`config.mk`:
```
export PLATFORM = ihp-sg13g2
export DESIGN_NAME = debounce_pulser
export DESIGN_NICKNAME = d
export VERILOG_FILES = /design/src/rtl/debounce_pulser.sv
export SDC_FILE = /design/constraint.sdc
export NUM_CORES = 1
export LEC_CHECK = 0
export BUFFER_PORTS_ARGS = -buffer_cell sg13g2_buf_2
export CORE_MARGIN = 22
export CORE_UTILIZATION = 30
export DETAILED_ROUTE_END_ITERATION = 10
export GPL_TIMING_DRIVEN = 0
export HOLD_SLACK_MARGIN = 0.12
export PLACE_DENSITY = 0.46
export SYNTH_ARGS = -nofsm -noshare
export SYNTH_HDL_FRONTEND = slang
export SYNTH_SLANG_ARGS = --single-unit
```
`constraint.sdc`:
```
create_clock -name clk -period 1.58 [get_ports clk]
set_input_delay 0.316 -clock clk [delete_from_list [all_inputs] [get_ports clk]]
set_output_delay 0.316 -clock clk [all_outputs]
set_load 0.01 [all_outputs]
```
`src/rtl/debounce_pulser.sv`:
```
// debounce_pulser
//   Conditions raw, asynchronous, bouncy button inputs for downstream logic.
//   Each channel goes through a two-flop synchroniser and then a debounce FSM
//   with a stability counter. The result is a clean level and a one-cycle
//   press pulse per channel.
//
// Ports
//   clk        system clock, all state updates on posedge
//   reset      asynchronous active-high reset
//   btn_in     raw button inputs, 1 = pressed (asynchronous)
//   btn_level  debounced level per channel (registered)
//   btn_pulse  one-cycle pulse on each accepted press (registered)
//
// Parameters
//   N                number of independent channels (>= 1)
//   DEBOUNCE_CYCLES  stable synchronised samples needed to accept a change (>= 2)
//   CNT_W            stability counter width, derived from DEBOUNCE_CYCLES
//
// Debounce FSM (one per channel)
//   state     | meaning
//   RELEASED  | button accepted as released, level = 0
//   PRESS_CHK | s went high, counting stable high samples
//   PRESSED   | button accepted as pressed, level = 1
//   REL_CHK   | s went low, counting stable low samples, level still 1

module debounce_pulser #(
    parameter int N               = 4,
    parameter int DEBOUNCE_CYCLES = 4,
    parameter int CNT_W           = $clog2(DEBOUNCE_CYCLES)
) (
    input  logic         clk,
    input  logic         reset,
    input  logic [N-1:0] btn_in,
    output logic [N-1:0] btn_level,
    output logic [N-1:0] btn_pulse
);

    typedef enum logic [1:0] {
        RELEASED  = 2'd0,
        PRESS_CHK = 2'd1,
        PRESSED   = 2'd2,
        REL_CHK   = 2'd3
    } state_t;

    // Terminal count: the FSM leaves the check state on this value, so the
    // counter can never wrap.
    localparam logic [CNT_W-1:0] CNT_LAST = CNT_W'(DEBOUNCE_CYCLES - 1);

    logic [N-1:0]     sync_1;
    logic [N-1:0]     sync_s;
    state_t           state     [N];
    state_t           state_nxt [N];
    logic [CNT_W-1:0] cnt       [N];
    logic [CNT_W-1:0] cnt_nxt   [N];
    logic [N-1:0]     level_nxt;
    logic [N-1:0]     pulse_nxt;

    // State register, including the synchroniser and the registered outputs.
    always_ff @(posedge clk or posedge reset) begin
        if (reset) begin
            sync_1    <= '0;
            sync_s    <= '0;
            btn_level <= '0;
            btn_pulse <= '0;
            for (int i = 0; i < N; i++) begin
                state[i] <= RELEASED;
                cnt[i]   <= '0;
            end
        end else begin
            sync_1    <= btn_in;
            sync_s    <= sync_1;
            btn_level <= level_nxt;
            btn_pulse <= pulse_nxt;
            for (int i = 0; i < N; i++) begin
                state[i] <= state_nxt[i];
                cnt[i]   <= cnt_nxt[i];
            end
        end
    end

    // Next-state logic.
    always_comb begin
        for (int i = 0; i < N; i++) begin
            state_nxt[i] = state[i];
            cnt_nxt[i]   = cnt[i];
            case (state[i])
                RELEASED: begin
                    if (sync_s[i]) begin
                        state_nxt[i] = PRESS_CHK;
                        cnt_nxt[i]   = '0;
                    end
                end
                PRESS_CHK: begin
                    if (!sync_s[i]) begin
                        state_nxt[i] = RELEASED;
                    end else if (cnt[i] == CNT_LAST) begin
                        state_nxt[i] = PRESSED;
                    end else begin
                        cnt_nxt[i] = cnt[i] + 1'b1;
                    end
                end
                PRESSED: begin
                    if (!sync_s[i]) begin
                        state_nxt[i] = REL_CHK;
                        cnt_nxt[i]   = '0;
                    end
                end
                REL_CHK: begin
                    if (sync_s[i]) begin
                        state_nxt[i] = PRESSED;
                    end else if (cnt[i] == CNT_LAST) begin
                        state_nxt[i] = RELEASED;
                    end else begin
                        cnt_nxt[i] = cnt[i] + 1'b1;
                    end
                end
                default: begin
                    state_nxt[i] = RELEASED;
                    cnt_nxt[i]   = '0;
                end
            endcase
        end
    end

    // Output logic, computed from the upcoming state so the registered
    // outputs change on the same edge as the state transition.
    always_comb begin
        level_nxt = '0;
        pulse_nxt = '0;
        for (int i = 0; i < N; i++) begin
            level_nxt[i] = (state_nxt[i] == PRESSED) || (state_nxt[i] == REL_CHK);
            // Only a confirmed press raises the pulse; REL_CHK -> PRESSED does not.
            pulse_nxt[i] = (state[i] == PRESS_CHK) && (state_nxt[i] == PRESSED);
        end
    end

endmodule

```
### After elaboration in Yosys (flattened, before gate mapping)

Cells that the tools add are included.

| word-level totals | value |
|---|---|
| bits in registers | 32 |
| logic and storage cells | 124 |

| operators by class | value |
|---|---|
| add/subtract/negate cells | 4 |
| equality and inequality tests | 40 |
| mux-type cells | 52 |
| reductions and logical operators | 16 |

Operators by type and width:

| cell | count |
|---|---|
| 2-to-1 mux 2 bit | 44 |
| one-hot mux 2 bit (4 select lines) | 8 |
| equality test 2 bit (second input constant) | 20 |
| != test 2 bit (second input constant) | 16 |
| AND reduction 4 bit | 4 |
| adder 2 x 1 -> 2 bit (second input constant) | 4 |
| equality test 2 x 1 -> 1 bit (second input constant) | 4 |
| zero test 2 bit | 4 |
| logical AND 1 bit | 4 |
| logical OR 1 bit | 4 |

### Logic depth before layout (Yosys ltp)

Gate-level depths: netlist of the first run.

| depth | value |
|---|---|
| word-level depth | 6 |
| mapped depth | 3 |
| gate-level depth less buffers | 3 |

### Least setup slack after synthesis of the first run

No wires, ideal clock.

| path | value |
|---|---|
| path type | reg-to-reg |
| start point | register, netlist name btn_level[2] |
| end point | register cnt[2] in the netlist's numbering |
| arrival time | 0.515 ns |
| required time | 1.450 ns |
| slack | 0.934 ns |
| cell stages (with the launch flop) | 4 |
| buffers on the path | 0 |
| clock period less this slack | 0.646 ns |
| cell sequence | dfrbpq_1 > xor2_1 > nand3_1 > o21ai_1 |

RTL lines:

| element | RTL line | text |
|---|---|---|
| to (signal, indexed assignment) | 76 | `cnt[i] <= cnt_nxt[i];` |
| to (decl) | 53 | `logic [CNT_W-1:0] cnt [N];` |

### Final worst setup path of the first run

| path | value |
|---|---|
| start point | register btn_level[3] |
| end point | output port btn_level[3] |

RTL lines:

| element | RTL line | text |
|---|---|---|
| from (decl) | 34 | `output logic [N-1:0] btn_level,` |
| from (signal assigned) | 72 | `btn_level <= level_nxt;` |

No word-level cell between the ends.

==> results of run 1 <==
## power groups by stage
stage,registers (mW),clock network [mW],logic [mW]
floorplan,1.32,0,0.221
global placement,1.34,0,0.292
detailed placement,1.34,0,0.306
CTS,1.33,0.272,0.306
global route,1.34,0.293,0.348
finish,1.33,0.256,0.299
## state kept, by name, summed over array words and instances, names as in the netlist
signal	count
btn_level	4
btn_pulse	4
cnt	8
state	4
sync_1	4
sync_s	4
## area by class of cell
cell class / count / area [µm²] / share of cell area
Sequential cell: 28 / 1370 / 0.648
Multi-Input combinational cell: 46 / 425 / 0.201
Clock buffer: 5 / 72.6 / 0.0343
Inverter: 13 / 70.8 / 0.0334
Buffer: 4 / 29.0 / 0.0137
Timing Repair Buffer: 17 / 147 / 0.0695
## per-layer routing
metal,wire length (µm),vias to the layer above,global-route usage
Metal4,0,0,0
Metal3,1150,0,0.0425
Metal1,-,360,-
Metal2,1260,271,0.0551
Metal5,0,-,0
## worst max-delay path, delay by kind of cell, from the launching register on
family	cells	cell delay [ns]
buf+inv	2	0.16
flops	1	0.22
## cell families after synthesis
group,after synthesis
DFF,28
and+or+nand+nor,26
buffers and inverters,17
AOI/OAI and AO/OA,16
xor gates and xnor gates,4
## per-stage QoR
step                      cells  cell area, µm²
final                       113            2120
after global routing        113            2120
after CTS                   113            2120
after detailed placement    108            2040
after global placement      104            2010
after floorplan              91            1900
## layout by cell type, fill, tap and decap left out, types with 5 or more instances in the layout
cell type / count
sg13g2_o21ai_1: 10
sg13g2_inv_1: 13
sg13g2_nand2_1: 6
sg13g2_nand3_1: 6
sg13g2_buf_2: 13
sg13g2_a21oi_1: 6
sg13g2_dfrbpq_1: 28
sg13g2_buf_4: 5
sg13g2_buf_1: 8
## final timing paths
check / from / to / cells past startpoint
max reg2reg: btn_level[2] / cnt[3] / 3
min in group asynchronous: reset / sync_s[1] / 3
min: sync_1[0] / sync_s[0] / 0
min reg2reg: sync_1[0] / sync_s[0] / 0
max: btn_level[3] / btn_level[3] / 2
max in group asynchronous: reset / sync_1[3] / 4
==> flow_summary.json, run 1 <==
{
  "simple_gate_area_share_of_the_yosys_netlist": 0.117,
  "nets": 121,
  "drt-total-wl_um": 2420,
  "grt.overflow.total": 0,
  "endpoint_kind": "primary output",
  "number_of_max_fanout_violations_in_the_final_report": 0,
  "grt_usage": 0.0241,
  "synth_warnings": 1,
  "most_repeated_cell_in_the_gate_level_netlist_after_synthesis": "sg13g2_dfrbpq_1",
  "p_seq_frac": 0.705,
  "final_worst_path_period_share": 0.565,
  "post_route_cells_drive_above_1_share": 0.159,
  "post-synth-top-area-cell": "sg13g2_dfrbpq_1",
  "final_worst_hold_slack_ns": 0.197,
  "die_w_um": 124,
  "first_pass_grt_wire_length_um": 3920,
  "p_sw_frac": 0.206,
  "combPwrFrac": 0.159,
  "floorplan.initialDensity": 0.317,
  "row_count": 20,
  "vias_in_the_first_global_route": 635,
  "clock_latency_ns": 0.19,
  "detail_route.first_pass.iterations": 3,
  "timing.critical_path.arrival_ns": 0.58,
  "worstSetupPathType": "reg2out",
  "crit_path_top_delay_cell": "sg13g2_dfrbpq_1",
  "ant_nets": 0,
  "r2r_setup_slack_ns": 0.84,
  "vias": 631,
  "worstPathMaxFanout": 4,
  "fin_util": 0.353,
  "die_area_um2": 15300,
  "placed_wire_length_estimate_after_detailed_placement_um": 1790,
  "final_critical_path_setup_slack_ns": 0.688,
  "cts_tree": "built",
  "ys_seq_elements": 28,
  "synthFlopType": "sg13g2_dfrbpq_1",
  "startpoint_type": "flop",
  "finalSetupViolCount": 0,
  "ioPinCount": 14,
  "antenna_diode_count": 0,
  "crit_chain": "buf_1, buf_2",
  "rsz0062_at_grt": "false",
  "preCtsSetupSlack_ns": 0.472,
  "clkSlewWorstSetupHoldPaths_ns": 0.05,
  "drt_iter0_markers": 26,
  "post-layout-total-power_mw": 1.88,
  "vdd_drop_max_mv": 7.00,
  "synth_seq_area_share": 0.723,
  "post-synth-top-area-fraction": 0.723,
  "post_synth_num_cell_types": 14,
  "report.final.hold_viol_count": 0,
  "synth_area_per_inst_um2": 20.8,
  "final_max_slew_viol_count": 0,
  "dieHeight_um": 124,
  "yosys.area_share.xor_xnor": 0.0306,
  "pin_count_of_the_biggest_net_entering_global_routing": 9,
  "cp_data_required_time_ns": 1.26,
  "internal_power_mw": 1.49,
  "dominant_combinational_cell_family_by_area_after_synthesis": "simple AND/OR/NAND/NOR gates",
  "syn-instance-count": 91,
  "cp_slowest_stage_delay_ns": 0.22,
  "routabilityCongestion": 0.500,
  "buffer_ports.inserted": 13,
  "p_per_cell_area_nw_per_um2": 889,
  "synth_nets": 97,
  "finalSetupTns_ns": 0,
  "synth.cell_area_um2": 1900,
  "cts-htree-levels": 2,
  "detail_route.wl_per_cell_um": 21.4,
  "synthTopCellsByArea": "sg13g2_dfrbpq_1, sg13g2_o21ai_1, sg13g2_inv_1",
  "finClkSkew_ns": 0.00136,
  "post_synth_mux_area_share": 0,
  "n_fill_cell": 393,
  "achievable-frequency_mhz": 1120,
  "hp-class": "reg2reg",
  "timing.slew.headroom": 0.907,
  "area_delta_synth_final_pct": 11.6,
  "core_area_um2": 5990,
  "synth_commonest_cells": "sg13g2_dfrbpq_1, sg13g2_inv_1, sg13g2_o21ai_1",
  "initial_antenna_violation_count": 0,
  "postCtsSetupBuffers": 0,
  "cts_inserted_buffers": 5,
  "fin_crit_ns": 0.892,
  "hold_buffers": 0,
  "maxCapViolations": 0,
  "run_status": "finished clean",
  "share_of_total_power_in_the_clock_network": 0.136,
  "switching_power_mw": 0.388,
  "ctsRootBufferMaster": "sg13g2_buf_4",
  "p_leak_nw": 249,
  "clock_path_buffers": 2,
  "synth-compound-area-share": 0.0766,
  "route.detailed.drc": 0,
  "floorplan.tapcells": 0,
  "cts.sink_count": 28,
  "gates_resized_cts_repair": 0,
  "tightestPinTransition_ns": 0.233,
  "post_drt_via_cell_ratio": 5.58
}
Note: power is estimated with default switching activity, not from simulation.
==> inputs of run 2 (changes only) <==
--- a/config.mk
+++ b/config.mk
@@ -11,7 +11,7 @@
 export DETAILED_ROUTE_END_ITERATION = 10
 export GPL_TIMING_DRIVEN = 0
 export HOLD_SLACK_MARGIN = 0.12
-export PLACE_DENSITY = 0.46
+export PLACE_DENSITY = 0.47
 export SYNTH_ARGS = -nofsm -noshare
 export SYNTH_HDL_FRONTEND = slang
 export SYNTH_SLANG_ARGS = --single-unit
==> constraint.sdc (replaced) <==
create_clock -name clk -period 0.82 [get_ports clk]
set_input_delay 0.164 -clock clk [delete_from_list [all_inputs] [get_ports clk]]
set_output_delay 0.164 -clock clk [all_outputs]
set_load 0.01 [all_outputs]
==> run 2 against run 1 <==
Compared with the run above:
- flip-flop and latch count unchanged
- wire length increased by 1.7%
- clock skew about the same
- critical endpoint is now cnt[4]
==> flow_summary.json, run 2 (synthesis gave the netlist of run 1 again) <==
{
  "p_leak_nw": 246,
  "nets": 128,
  "worstPathMaxFanout": 4,
  "floorplan.tapcells": 0,
  "tightestPinTransition_ns": 0.214,
  "number_of_max_fanout_violations_in_the_final_report": 0,
  "vdd_drop_max_mv": 7.34,
  "detail_route.first_pass.iterations": 4,
  "routabilityCongestion": 0.498,
  "route.detailed.drc": 0,
  "row_count": 20,
  "antenna_diode_count": 0,
  "placed_wire_length_estimate_after_detailed_placement_um": 1770,
  "metal4_length_um": 0,
  "final_worst_hold_slack_ns": 0.197,
  "floorplan.initialDensity": 0.317,
  "non_filler_cell_area_final_um2": 2210,
  "fin_crit_ns": 0.766,
  "final_worst_path_period_share": 0.935,
  "area_delta_synth_final_pct": 16.4,
  "preCtsSetupSlack_ns": -0.220,
  "dpl-instance-area_um2": 2050,
  "core_area_um2": 5990,
  "clkSlewWorstSetupHoldPaths_ns": 0.05,
  "placedCellCount": 109,
  "ioPinCount": 14,
  "pin_count_of_the_biggest_net_entering_global_routing": 9,
  "rsz0062_at_grt": "false",
  "worst_hold_path.num_cells": 0,
  "grt_usage": 0.0249,
  "mostFrequentLayoutCells": "sg13g2_dfrbpq_1, sg13g2_buf_2, sg13g2_inv_1, sg13g2_o21ai_1, sg13g2_buf_1",
  "drt_iter0_markers": 23,
  "ant_nets": 0,
  "n_fill_cell": 382,
  "detail_route.wl_per_cell_um": 20.5,
  "ctsRootBufferMaster": "sg13g2_buf_4",
  "buffer_ports.inserted": 13,
  "run_status": "finished clean",
  "worstSetupPathType": "reg2reg",
  "fin_util": 0.368,
  "post_route_cells_drive_above_1_share": 0.167,
  "post_drt_via_cell_ratio": 5.43,
  "initial_antenna_violation_count": 0,
  "multi_input_area_um2": 425,
  "cts.sink_count": 28,
  "dieHeight_um": 124,
  "cts_tree": "built",
  "largest-register": "cnt",
  "clock_latency_ns": 0.19,
  "achievable-frequency_mhz": 1300,
  "maxCapViolations": 0,
  "drt-total-wl_um": 2460,
  "final_critical_path_setup_slack_ns": 0.0535,
  "post-layout-total-power_mw": 3.67,
  "die_w_um": 124,
  "cts_inserted_buffers": 5,
  "startpoint_type": "flop",
  "hp-class": "reg2reg",
  "final_max_slew_viol_count": 0,
  "timing.slew.headroom": 0.915,
  "clock_path_buffers": 2,
  "report.final.hold_viol_count": 0,
  "vias": 652,
  "regArea_um2": 1370,
  "endpoint_kind": "flop",
  "detail_route.wirelength.metal2_um": 1320,
  "finClkSkew_ns": 0.00111,
  "timing.critical_path.arrival_ns": 0.82,
  "grt.overflow.total": 0,
  "largest_register_ff_count": 8,
  "finalSetupViolCount": 0,
  "ff2ff_path_depth": 3,
  "wl_metal3_um": 1140,
  "final_common_cell": "sg13g2_dfrbpq_1",
  "vias_in_the_first_global_route": 705,
  "finalSetupTns_ns": 0,
  "layout.cells.non_filler": 120,
  "cts-htree-levels": 2,
  "die_area_um2": 15300,
  "first_pass_grt_wire_length_um": 4070,
  "p_per_cell_area_nw_per_um2": 1660,
  "cp_data_required_time_ns": 0.88
}
run 2: cell count changes in the layout (fill, tap and decap cells not counted), sizes merged:
| cell | before | now |
|---|---|---|
| buf | 26 | 29 |
| dlygate4sd3 | 0 | 4 |
run 2: final timing paths:
path | endpoint | slack [ns] | startpoint
worst max-delay path | cnt[4] | 0.05 | btn_level[1]
worst min-delay path | sync_s[0] | 0.20 | sync_1[0]
worst max register to register | cnt[4] | 0.05 | btn_level[1]
worst min register to register | sync_s[0] | 0.20 | sync_1[0]
max in group asynchronous | btn_level[2] | 0.10 | reset
min in group asynchronous | cnt[3] | 0.27 | reset
run 2: power by group:
| group | internal [mW] | switching, mW |
|---|---|---|
| registers | 2.37 | 0.182 |
| logic | 0.306 | 0.321 |
| clock network | 0.225 | 0.264 |
| total | 2.90 | 0.766 |
run 2: repair_timing:
item	in CTS	in global routing
hold endpoints to repair	4	0
pin swaps	0	1
setup buffers	0	2
cloned	0	0
hold buffers	4	0
endpoints found under the setup margin	8	1
resized for setup	1	0
run 2: cell type report:
cell class | instances | area share
clock buffers | 5 | 0.0329
flip-flops and latches | 28 | 0.622
repair buffers | 24 | 0.107
inverters | 13 | 0.0329
plain buffers | 4 | 0.0132
multi-input cells | 46 | 0.192
run 2: worst max-delay path: stages, from the launching register on:
cell             delay, ns
sg13g2_dfrbpq_1       0.22
sg13g2_xor2_1         0.20
sg13g2_nand3_1        0.14
sg13g2_o21ai_1        0.07
run 2: layer usage:
layer,GRT usage,vias to the layer above,part of all wire
Metal4,0,0,0
Metal3,0.0455,0,0.46
Metal1,-,370,-
Metal2,0.0548,282,0.54
Metal5,0,-,0
